==> config.mk <==
export PLATFORM = ihp-sg13g2
export DESIGN_NAME = mc_request_queue
export DESIGN_NICKNAME = d
export VERILOG_FILES = /design/src/rtl/mc_request_queue.sv
export SDC_FILE = /design/constraint.sdc
export NUM_CORES = 1
export LEC_CHECK = 0
export CAP_MARGIN = 10
export CORE_MARGIN = 24
export CORE_UTILIZATION = 53
export DETAILED_ROUTE_END_ITERATION = 12
export DONT_BUFFER_PORTS = 1
export GPL_TIMING_DRIVEN = 0
export PLACE_DENSITY = 0.82
export SETUP_SLACK_MARGIN = 0.4
export SLEW_MARGIN = 15
export SYNTH_ARGS = -nofsm -noshare
export SYNTH_HDL_FRONTEND = slang
export SYNTH_SLANG_ARGS = --single-unit
export TNS_END_PERCENT = 20
==> constraint.sdc <==
create_clock -name clk -period 2.6 [get_ports clk]
set_clock_uncertainty 0.15 [all_clocks]
set_input_delay 0.13 -clock clk [delete_from_list [all_inputs] [get_ports clk]]
set_output_delay 0.13 -clock clk [all_outputs]
set_load 0.01 [all_outputs]
==> src/rtl/mc_request_queue.sv <==
// In-order request queue between the trace parser and the DRAM scheduler; the head is
// released once the cycle counter reaches its timestamp. Optional stats via MC_QUEUE_STATS_EN.
module mc_request_queue #(
  parameter int ADDR_WIDTH  = 36,
  parameter int MEMOP_WIDTH = 2,
  parameter int TIME_WIDTH  = 32,
  parameter int IN_BUFF_CT  = 16
) (
  input  logic                          clk,
  input  logic                          rst,
  input  logic                          in_valid,
  output logic                          in_ready,
  input  logic [TIME_WIDTH-1:0]         in_time,
  input  logic [MEMOP_WIDTH-1:0]        in_op,
  input  logic [ADDR_WIDTH-1:0]         in_addr,
  output logic                          out_valid,
  input  logic                          out_ready,
  output logic [MEMOP_WIDTH-1:0]        out_op,
  output logic [ADDR_WIDTH-1:0]         out_addr,
  output logic [TIME_WIDTH-1:0]         out_time,
  output logic [TIME_WIDTH-1:0]         cycle_cnt,
  output logic [$clog2(IN_BUFF_CT):0]   occupancy,
  output logic                          err_op,
  output logic                          err_order
`ifdef MC_QUEUE_STATS_EN
  ,
  output logic [$clog2(IN_BUFF_CT):0]   stat_max_occ,
  output logic [31:0]                   stat_stall_cycles
`endif
);

  localparam int PTR_W = $clog2(IN_BUFF_CT);
  localparam logic [PTR_W:0] DEPTH = (PTR_W + 1)'(IN_BUFF_CT);
  localparam logic [MEMOP_WIDTH-1:0] OP_ILLEGAL = MEMOP_WIDTH'(3);

  typedef enum logic [1:0] {Q_EMPTY, Q_HOLD, Q_READY} q_state_t;

  logic [TIME_WIDTH-1:0]  mem_time [IN_BUFF_CT];
  logic [MEMOP_WIDTH-1:0] mem_op   [IN_BUFF_CT];
  logic [ADDR_WIDTH-1:0]  mem_addr [IN_BUFF_CT];

  logic [PTR_W-1:0]      wr_ptr, rd_ptr;
  logic [PTR_W:0]        count, count_next;
  logic [TIME_WIDTH-1:0] last_time;
  q_state_t              q_state;
  logic                  push, store, pop;

  assign in_ready  = (count < DEPTH);
  assign occupancy = count;
  assign push      = in_valid & in_ready;
  assign store     = push & (in_op != OP_ILLEGAL);
  assign pop       = out_valid & out_ready;

  // Head decode: an entry waits in HOLD until the counter catches up with its timestamp.
  always_comb begin
    q_state  = Q_EMPTY;
    out_op   = '0;
    out_addr = '0;
    out_time = '0;
    if (count != '0) begin
      out_op   = mem_op[rd_ptr];
      out_addr = mem_addr[rd_ptr];
      out_time = mem_time[rd_ptr];
      q_state  = (mem_time[rd_ptr] <= cycle_cnt) ? Q_READY : Q_HOLD;
    end
  end

  assign out_valid = (q_state == Q_READY) & ~rst;

  always_comb begin
    count_next = count;
    case ({store, pop})
      2'b10:   count_next = count + 1'b1;
      2'b01:   count_next = count - 1'b1;
      default: count_next = count;
    endcase
  end

  always_ff @(posedge clk) begin
    if (rst) begin
      cycle_cnt <= '0;
      count     <= '0;
      wr_ptr    <= '0;
      rd_ptr    <= '0;
      last_time <= '0;
      err_op    <= 1'b0;
      err_order <= 1'b0;
    end else begin
      if (cycle_cnt != '1) cycle_cnt <= cycle_cnt + 1'b1;
      count     <= count_next;
      err_op    <= push & (in_op == OP_ILLEGAL);
      err_order <= store & (in_time < last_time);
      if (store) begin
        wr_ptr    <= wr_ptr + 1'b1;
        last_time <= in_time;
      end
      if (pop) rd_ptr <= rd_ptr + 1'b1;
    end
  end

  // Storage needs no reset: entries are only read while counted as occupied.
  always_ff @(posedge clk) begin
    if (!rst && store) begin
      mem_time[wr_ptr] <= in_time;
      mem_op[wr_ptr]   <= in_op;
      mem_addr[wr_ptr] <= in_addr;
    end
  end

`ifdef MC_QUEUE_STATS_EN
  always_ff @(posedge clk) begin
    if (rst) begin
      stat_max_occ      <= '0;
      stat_stall_cycles <= '0;
    end else begin
      if (count_next > stat_max_occ) stat_max_occ <= count_next;
      if (in_valid && !in_ready && stat_stall_cycles != '1)
        stat_stall_cycles <= stat_stall_cycles + 1'b1;
    end
  end
`endif

endmodule

==> results of run 1 <==
## stage by stage
| stage | hold slack (ns) | setup slack (ns) | area [sq um] |
|---|---|---|---|
| after global routing | 0.00314 | -0.762 | 132000 |
| final | 0.0872 | -0.623 | 132000 |
| after global placement | 0.119 | -0.853 | 112000 |
| after CTS | 0.0464 | -0.516 | 130000 |
| after detailed placement | 0.132 | -2.73 | 114000 |
| after floorplan | 0.0808 | 0.195 | 112000 |
## worst paths after layout
kind / from / depth (start not counted) / slack, ns / endpoint
max: register / 24 / -0.62 / occupancy[4]$_SDFFE_PP0P_
min: in_time[1] / 4 / 0.09 / mem_time[2][1]$_DFFE_PP_
max reg2reg: register / 24 / -0.62 / occupancy[4]$_SDFFE_PP0P_
min reg2reg: last_time[9]$_SDFFE_PP0P_ / 2 / 0.15 / last_time[9]$_SDFFE_PP0P_
## cells in the mapped netlist (all sizes together)
master and number:
a21o 9, a21oi 55, a221oi 8, a22oi 18, and2 78, and3 4
and4 11, buf 442, dfrbpq 1203, inv 43, mux2 1179, mux4 321
nand2 129, nand2b 34, nand3 27, nand3b 8, nand4 22, nor2 87
nor2b 36, nor3 16, nor4 14, o21ai 51, or2 7, or3 5
or4 4, tiehi 1, xnor2 35, xor2 17
## flip-flops by register name, summed over array words and instances (netlist names), 4 cells and up, named ones only
register and flops:
mem_addr 576, rd_ptr 4, mem_time 512, occupancy 5, last_time 32, mem_op 32, cycle_cnt 32, wr_ptr 4
## worst reg2reg max path: cells and delay by family, from the launching register on
| family | cells | stage delay (ns) |
|---|---|---|
| mux | 1 | 0.28 |
| flops | 1 | 0.19 |
| compound gates | 4 | 0.44 |
| buf+inv | 13 | 1.07 |
| simple gates | 6 | 0.97 |
## what timing repair did
item	CTS	global route
gates cloned	0	0
hold buffers	74	2
pin swaps	46	30
setup buffers	140	41
gates resized for setup	597	173
setup endpoints to repair	1109	872
hold endpoints to repair	482	3
## kinds of logic (layout without fill, tap and decap cells)
family,Yosys count,count (layout),share of synthesized area
buffers and inverters,485,1280,0.0399
AOI/OAI and AO/OA,141,141,0.0135
muxes,1500,1500,0.326
other,1,1204,0.0000704
xor gates and xnor gates,52,52,0.00733
DFF,1203,1203,0.572
and+or+nand+nor,482,482,0.0409
## power breakdown
part	internal, mW	switching (mW)
Sequential	26.7	0.467
Combinational	1.79	1.71
Clock	11.7	5.91
## area by class of cell
| cell class | count | area [sq um] |
|---|---|---|
| Tie cell | 1203 | 8730 |
| Fill cell | 7227 | 59800 |
| Inverter | 43 | 247 |
| Sequential cell | 1203 | 59000 |
| Antenna cell | 1 | 5.44 |
| Buffer | 442 | 5350 |
| Multi-Input combinational cell | 2175 | 40300 |
| Clock buffer | 210 | 9530 |
| Timing Repair Buffer | 585 | 8620 |
## per-layer routing
| metal | share of wire | up-vias | global-route usage |
|---|---|---|---|
| Metal5 | 0.0065 | - | 0.00162 |
| Metal4 | 0.076 | 89 | 0.0187 |
| Metal3 | 0.42 | 1929 | 0.218 |
| Metal2 | 0.50 | 19300 | 0.338 |
| Metal1 | - | 18100 | - |
==> impl_metrics.env, run 1 <==
export IMPL_status="finished, violations left"
export IMPL_failed_checks="fanout limit, setup timing"
export IMPL_instances_no_fill=5862
export IMPL_critPathSlowestCell="nand3b_1"
export IMPL_grt_usage=0.141
export IMPL_path_class="register to register"
export IMPL_clk_path_buf_depth=4
export IMPL_die_width_um=489
export IMPL_portBuffers=0
export IMPL_synth_cell_area_sq_um=103000
export IMPL_drv_fanout=1
export IMPL_fin_util=0.688
export IMPL_path_clk_slew_ns=0.03
export IMPL_drtIter0Drc=3098
export IMPL_h_tree_depth=5
export IMPL_globalplace_congestion=0.517
export IMPL_vdd_drop_max_v=0.00726
export IMPL_ant_nets=0
export IMPL_final_common_cell="tiehi"
export IMPL_cp_data_arrival_time_ns=3.36
export IMPL_cts_root_buf="buf_16"
export IMPL_route_metal4_wl_um=20500
export IMPL_avgViaCountPerCell=6.73
export IMPL_worst_setup_path_start_kind="register"
export IMPL_syn_inst=3864
export IMPL_setup_slack_ns=-0.623
export IMPL_cts_tree="built"
export IMPL_rsz0062_at_grt="yes"
export IMPL_crit_path_frequent_cell="buf_1"
export IMPL_rows=115
export IMPL_drcViolationCount=0
export IMPL_slowest_delay_ns=0.31
export IMPL_start_util=0.538
export IMPL_final_nets=5927
export IMPL_cts_made_buffers=200
export IMPL_die_y_um=489
export IMPL_drive_above_1_share=0.123
export IMPL_globalRoute_totalOverflow=0
export IMPL_grt_antenna_before_repair=4
export IMPL_leakage_nw=5000
export IMPL_dp_cells=5393
export IMPL_wl_metal3_um=114000
export IMPL_wl_per_cell_um=46.1
export IMPL_wl_metal2_um=134000
export IMPL_postSynthAreaPerCell_sq_um=26.7
export IMPL_crit_chain="buf_8 -> buf_16 -> buf_16 -> buf_1 -> buf_8 -> buf_2 -> mux4_1 -> or4_1 -> nand4_1 -> o21ai_1 -> nor4_2 -> nand4_1 -> nand3b_1 -> a21o_1 -> buf_8 -> a21oi_2 -> buf_1 -> buf_1 -> buf_1 -> buf_1 -> buf_1 -> buf_1 -> nor4_2 -> o21ai_1"
export IMPL_hold_class="primary input to register"
export IMPL_fin_crit_sh=1.24
export IMPL_yosysWarnings=1
export IMPL_grt_pass1_vias=39300
export IMPL_synth_top_cell_by_area="dfrbpq_1"
export IMPL_clock_sinks=1203
export IMPL_wirelength_um=270000
export IMPL_fmax_ghz=0.310
export IMPL_post_route_min_period_ns=3.22
export IMPL_end_kind="register"
export IMPL_crit_family="buffers and inverters"
export IMPL_hold_viol=0
export IMPL_grt_max_degree=17
export IMPL_cap_violations=0
export IMPL_final_max_slew_violation_count=0
export IMPL_power_density_nw_per_um2=367
export IMPL_fin_tns_setup_ns=-9.26
export IMPL_dp_hpwl_um=191000
export IMPL_vias=39500
export IMPL_path_buf_inv=13
export IMPL_die_area_sq_um=239000
export IMPL_synth_top_area_frac=0.572
export IMPL_io_pins=185
export IMPL_syn_to_final_growth_pct=27.9
export IMPL_final_cell_mix="1203 x tiehi, 1189 x dfrbpq_1, 1172 x mux2_1, 555 x buf_1, 321 x mux4_1"
export IMPL_dr_pass1_iters=5
export IMPL_grt_pass1_wl_um=368000
export IMPL_clk_latency_ns=0.42
export IMPL_synth_seq_cells=1203
export IMPL_cp_max_fo=4
export IMPL_required_ns=2.73
export IMPL_tightest_slew_ns=0.508
export IMPL_setup_viol=44
export IMPL_yosysSeqAreaShare=0.572
export IMPL_yosysUniqueCellTypes=37
export IMPL_coreArea_sq_um=192000
export IMPL_relSlewSlack=0.797
export IMPL_tap_cells=0
export IMPL_total_power_mw=48.3
export IMPL_synthTopCellsByArea="dfrbpq_1 57%, mux2_1 21%, mux4_1 12%, buf_1 2.7%, nand2_1 0.91%"
Power figures use the tool's default switching activity.
==> inputs of run 2 (changes only) <==
Settings changed: CORE_UTILIZATION 53 to 43, PLACE_DENSITY 0.82 to 0.7.
==> run 2 against run 1 <==
Compared with the run above: the run still ends with fanout limit, setup timing unresolved; power decreased by 0.29%; flip-flop and latch count unchanged; design area hardly changed; first-iteration DRC count shrank 30%; global-route usage down 2.7 points; worst hold slack got worse by 0.0057 ns; via count shrank 7.1%; register-to-register slack worse by 0.06 ns; largest power group unchanged; highest routed layer unchanged.
==> impl_metrics.env, run 2 (synthesized netlist as in run 1, its figures left out) <==
export IMPL_status="finished, violations left"
export IMPL_failed_checks="fanout limit, setup timing"
export IMPL_dp_slack_ns=-2.96
export IMPL_setup_viol=47
export IMPL_hold_class="primary input to register"
export IMPL_drive_above_1_share=0.112
export IMPL_h_tree_depth=5
export IMPL_worst_r2r_setup_slack_ns=-0.68
export IMPL_critPathSlowestCell="nand3b_1"
export IMPL_final_cell_mix="1203 x tiehi, 1196 x dfrbpq_1, 1171 x mux2_1, 563 x buf_1"
export IMPL_die_y_um=538
export IMPL_power_density_nw_per_um2=365
export IMPL_drcViolationCount=0
export IMPL_die_width_um=538
export IMPL_instances_no_fill=5820
export IMPL_portBuffers=0
export IMPL_post_route_min_period_ns=3.28
export IMPL_rows=128
export IMPL_crit_family="buffers and inverters"
export IMPL_drtIter0Drc=2177
export IMPL_cts_root_buf="buf_16"
export IMPL_tightest_slew_ns=0.492
export IMPL_leakage_nw=7700
export IMPL_grt_pass1_vias=38400
export IMPL_slowest_delay_ns=0.31
export IMPL_fin_tns_setup_ns=-10.25
export IMPL_wl_metal3_um=122000
export IMPL_crit_path_frequent_cell="buf_8"
export IMPL_relSlewSlack=0.804
export IMPL_path_class="register to register"
export IMPL_clock_sinks=1203
export IMPL_drv_fanout=1
export IMPL_grt_pass1_wl_um=359000
export IMPL_clk_path_buf_depth=4
export IMPL_globalRoute_totalOverflow=0
export IMPL_final_common_cell="tiehi"
export IMPL_io_pins=185
export IMPL_wirelength_um=261000
export IMPL_path_buf_inv=9
export IMPL_coreArea_sq_um=237000
export IMPL_wl_metal2_um=131000
export IMPL_reg2regPathDepth=20
export IMPL_vias=36700
export IMPL_grt_usage=0.114
export IMPL_ant_nets=0
export IMPL_grt_max_degree=17
export IMPL_clk_latency_ns=0.43
export IMPL_required_ns=2.74
export IMPL_dp_cells=5392
export IMPL_grt_antenna_before_repair=6
export IMPL_wl_per_cell_um=44.9
export IMPL_setup_slack_ns=-0.683
export IMPL_final_max_slew_violation_count=0
export IMPL_worst_path_stages=20
export IMPL_dr_pass1_iters=5
export IMPL_reg_top3="mem_addr (576), mem_time (512)"
export IMPL_r2r_end="occupancy[3]$_SDFFE_PP0P_"
export IMPL_place_area_sq_um=114000
export IMPL_fin_crit_sh=1.26
export IMPL_cts_made_buffers=200
export IMPL_vdd_drop_max_v=0.0221
export IMPL_cts_tree="built"
export IMPL_largest_reg_flops=576
export IMPL_avgViaCountPerCell=6.30
export IMPL_route_metal4_wl_um=7840
export IMPL_rsz0062_at_grt="yes"
export IMPL_worst_setup_path_start_kind="register"
export IMPL_path_clk_slew_ns=0.03
export IMPL_crit_chain="buf_8 -> buf_8 -> buf_8 -> buf_8 -> buf_4 -> mux4_1 -> or4_1 -> nand4_1 -> o21ai_1 -> nor4_2 -> nand4_1 -> buf_4 -> nand3b_1 -> a21o_1 -> buf_8 -> buf_8 -> a21o_2 -> buf_8 -> mux2_1 -> mux2_1"
export IMPL_final_area_sq_um=132000
export IMPL_dp_hpwl_um=197000
export IMPL_fmax_ghz=0.305
export IMPL_syn_to_final_growth_pct=27.9
export IMPL_end_kind="register"
export IMPL_cp_endpoint="occupancy[3]$_SDFFE_PP0P_"
export IMPL_final_nets=5885
export IMPL_hold_viol=0
export IMPL_cap_violations=0
export IMPL_start_util=0.435
export IMPL_globalplace_congestion=0.513
export IMPL_tap_cells=0
export IMPL_die_area_sq_um=289000
export IMPL_cp_max_fo=8
export IMPL_cp_data_arrival_time_ns=3.42
export IMPL_regMostFlops="mem_addr"
export IMPL_fin_util=0.557
## run 2: cell count changes in the layout (fill, tap and decap cells not counted), moves of 3 or more
| cell | before | now |
|---|---|---|
| nor3_1 | 9 | 12 |
| dfrbpq_2 | 14 | 7 |
| buf_2 | 150 | 82 |
| nor2_1 | 77 | 86 |
| nor3_2 | 7 | 4 |
| dfrbpq_1 | 1189 | 1196 |
| buf_1 | 555 | 563 |
| nor2_2 | 10 | 1 |
| inv_2 | 4 | 1 |
| buf_16 | 306 | 321 |
## run 2: per-layer routing
metal | part of all wire | vias to the layer above | global-route usage
Metal3 | 0.47 | 891 | 0.195
Metal4 | 0.030 | 35 | 0.00427
Metal2 | 0.50 | 17700 | 0.262
Metal5 | 0.0017 | - | 0.000163
Metal1 | - | 18100 | -
## run 2: metrics by stage
| stage | hold slack, ns | power, mW |
|---|---|---|
| floorplan | 0.0808 | 29.4 |
| global placement | 0.123 | 30.1 |
| detailed placement | 0.129 | 30.3 |
| CTS | 0.00307 | 48.0 |
| global route | 0.0264 | 49.1 |
| finish | 0.0815 | 48.2 |
## run 2: cell type report
cell class | count | area [sq um]
antenna | 1 | 5.44
buffer | 442 | 5740
clock buffer | 210 | 9530
fill | 11300 | 105000
inverter | 43 | 247
multi-input combinational | 2175 | 40200
sequential | 1203 | 58900
tie | 1203 | 8730
timing repair buffer | 543 | 8400
## run 2: worst min-delay path: cells and delay by family
family | cells | cell delay, ns
AOI/OAI and AO/OA | 1 | 0.23
xor gates and xnor gates | 1 | 0.10
and+or+nand+nor | 1 | 0.08
## run 2: how the worst min path moves through the flow
stage / startpoint / cells past startpoint / end
2_1_floorplan: in_valid / 2 / err_op$_SDFF_PP0_
3_3_place_gp: mem_time[1][10]$_DFFE_PP_ / 2 / mem_time[1][10]$_DFFE_PP_
3_5_place_dp: mem_time[4][28]$_DFFE_PP_ / 2 / mem_time[4][28]$_DFFE_PP_
4_1_cts: rst / 4 / cycle_cnt[30]$_SDFFE_PP0P_
5_1_grt: in_time[31] / 3 / err_order$_SDFF_PP0_
6_report: in_time[31] / 3 / err_order$_SDFF_PP0_
## run 2: power by group
group / internal [mW] / switching (mW)
clock network: 11.8 / 5.92
logic: 1.78 / 1.61
registers: 26.7 / 0.426
total: 40.2 / 7.95
## run 2: timing repair
item	4_1_cts	5_1_grt
resized for setup	558	237
pin swaps	24	29
hold endpoints to repair	501	2
setup endpoints to repair	1241	972
setup buffers	94	45
hold buffers	74	2
==> inputs of run 3 (changes only) <==
Settings changed: REMOVE_ABC_BUFFERS set to 1.
==> run 3 against run 2 <==
Compared with the run above: the run still ends with fanout limit, setup timing unresolved; worst setup slack gained 0.26 ns; routed wire length shrank 11%; highest routed layer unchanged; global-route usage shrank 1.5 points; design area shrank 2.4%; combinational power shrank 1%; first-iteration DRC count shrank 20%.
==> impl_metrics.env, run 3 (synthesized netlist as in run 1, its figures left out) <==
export IMPL_cts_tree="built"
export IMPL_fmax_ghz=0.330
export IMPL_vias=34800
export IMPL_final_common_cell="tiehi"
export IMPL_path_clk_slew_ns=0.02
export IMPL_cp_max_fo=8
export IMPL_cap_violations=0
export IMPL_dp_cells=4980
export IMPL_tightest_slew_ns=0.465
export IMPL_globalRoute_totalOverflow=0
export IMPL_status="finished, violations left"
export IMPL_die_width_um=538
export IMPL_tap_cells=0
export IMPL_dp_slack_ns=-1.96
export IMPL_wl_per_cell_um=41.6
export IMPL_io_pins=185
export IMPL_relSlewSlack=0.815
export IMPL_ant_nets=0
export IMPL_grt_pass1_wl_um=320000
export IMPL_grt_pass1_vias=36200
export IMPL_die_area_sq_um=289000
export IMPL_r2r_end="occupancy[4]$_SDFFE_PP0P_"
export IMPL_regMostFlops="mem_addr"
export IMPL_grt_max_degree=85
export IMPL_avgViaCountPerCell=6.27
export IMPL_dp_hpwl_um=158000
export IMPL_die_y_um=538
export IMPL_globalplace_congestion=0.501
export IMPL_failed_checks="fanout limit, setup timing"
export IMPL_whs_ns=0.0860
export IMPL_drive_above_1_share=0.124
export IMPL_coreArea_sq_um=237000
export IMPL_h_tree_depth=5
export IMPL_grt_antenna_before_repair=5
export IMPL_final_cell_mix="1203 x tiehi, 1184 x dfrbpq_1, 1164 x mux2_1, 321 x mux4_1, 267 x buf_1"
export IMPL_portBuffers=0
export IMPL_drcViolationCount=0
export IMPL_slowest_delay_ns=0.23
export IMPL_start_util=0.435
export IMPL_reg_top3="mem_addr (576), mem_time (512)"
export IMPL_reg2regPathDepth=23
export IMPL_critPathSlowestCell="mux4_1"
export IMPL_rsz0062_at_grt="yes"
export IMPL_largest_reg_flops=576
export IMPL_worst_r2r_setup_slack_ns=-0.43
export IMPL_clock_sinks=1203
export IMPL_required_ns=2.74
export IMPL_setup_slack_ns=-0.427
export IMPL_dr_pass1_iters=4
export IMPL_post_route_min_period_ns=3.03
export IMPL_drtIter0Drc=1745
export IMPL_power_density_nw_per_um2=373
export IMPL_cts_made_buffers=200
export IMPL_crit_chain="buf_8 -> buf_1 -> buf_8 -> buf_8 -> mux4_1 -> mux2_1 -> mux2_2 -> a22oi_1 -> and4_1 -> nand4_1 -> buf_4 -> or2_1 -> a21o_1 -> a21oi_2 -> buf_1 -> buf_1 -> buf_1 -> buf_1 -> buf_1 -> buf_1 -> buf_2 -> nor4_2 -> o21ai_1"
export IMPL_clk_latency_ns=0.43
export IMPL_instances_no_fill=5558
export IMPL_fin_crit_sh=1.16
export IMPL_rows=128
export IMPL_final_max_slew_violation_count=0
export IMPL_hold_class="primary input to register"
export IMPL_drv_fanout=1
export IMPL_final_nets=5617
export IMPL_cts_root_buf="buf_16"
export IMPL_worst_setup_path_start_kind="register"
export IMPL_setup_viol=14
export IMPL_vdd_drop_max_v=0.00877
export IMPL_clk_path_buf_depth=4
export IMPL_holdPathStages=2
export IMPL_syn_to_final_growth_pct=24.9
export IMPL_cp_endpoint="occupancy[4]$_SDFFE_PP0P_"
export IMPL_wirelength_um=231000
export IMPL_end_kind="register"
export IMPL_leakage_nw=7830
export IMPL_hold_viol=0
export IMPL_cp_data_arrival_time_ns=3.17
export IMPL_grt_usage=0.0990
export IMPL_crit_path_frequent_cell="buf_1"
export IMPL_path_class="register to register"
==> run 3: changes by cell type in the layout (fill, tap and decap cells not counted), moves of 12 or more <==
cell      delta
and2_1      +22
buf_2       -17
buf_16      -69
dfrbpq_2    +12
and2_2      -22
buf_1      -296
buf_8       +55
dfrbpq_1    -12
buf_4       +52
==> run 3: stage by stage <==
step / total power, mW / TNS (ns) / utilization / cell area (sq um)
detailed placement: 30.0 / -534.74 / 0.467 / 110000
floorplan: 29.4 / -2356.23 / - / 108000
CTS: 47.8 / -7.77 / 0.532 / 126000
global placement: 30.3 / -7841.94 / 0.456 / 108000
finish: 48.0 / -4.54 / 0.544 / 129000
global route: 49.0 / -6.44 / 0.544 / 129000
==> run 3: worst min path at each step <==
stage / from / slack, ns / endpoint
after CTS: in_time[8] / 0.003 / err_order$_SDFF_PP0_
after detailed placement: rst / 0.1 / cycle_cnt[12]$_SDFFE_PP0P_
after global routing: in_addr[5] / 0.002 / mem_addr[0][5]$_DFFE_PP_
after global placement: rst / 0.1 / cycle_cnt[12]$_SDFFE_PP0P_
after floorplan: rst / 0.03 / last_time[0]$_SDFFE_PP0P_
final: in_addr[5] / 0.09 / mem_addr[0][5]$_DFFE_PP_
==> run 3: final cells by class <==
cell class / instances / area (sq um)
fillers: 11500 / 108000
diodes: 7 / 38.1
repair buffers: 717 / 10900
multi-input cells: 2175 / 40300
flip-flops and latches: 1203 / 59000
inverters: 43 / 259
clock buffers: 210 / 9530
tie cells: 1203 / 8730
==> run 3: worst max-delay path, delay by kind of cell (launching register included) <==
family	cells	cell delay (ns)
AOI/OAI and AO/OA	4	0.46
buffers and inverters	12	1.06
DFF	1	0.20
muxes	3	0.56
and+or+nand+nor	4	0.46
==> run 3: metal layers <==
metal	share of wire	up-vias	global-route usage	wire length, um
Metal4	0.021	10	0.00177	4910
Metal1	-	17500	-	-
Metal5	0.00029	-	0	66
Metal2	0.51	16600	0.232	119000
Metal3	0.46	662	0.168	107000
==> run 3: repair_timing <==
item | in CTS | in global routing
resized for setup | 691 | 254
setup buffers | 91 | 23
pin swaps | 34 | 41
hold buffers | 77 | 6
endpoints found under the setup margin | 1219 | 1183
gates cloned | 0 | 0
endpoints found under the hold margin | 1203 | 15
==> run 3: report_power, final <==
part | total (mW) | internal (mW) | switching (mW)
logic | 3.35 | 1.79 | 1.55
clock network | 17.5 | 11.7 | 5.79
registers | 27.1 | 26.7 | 0.417
total | 48.0 | 40.2 | 7.76
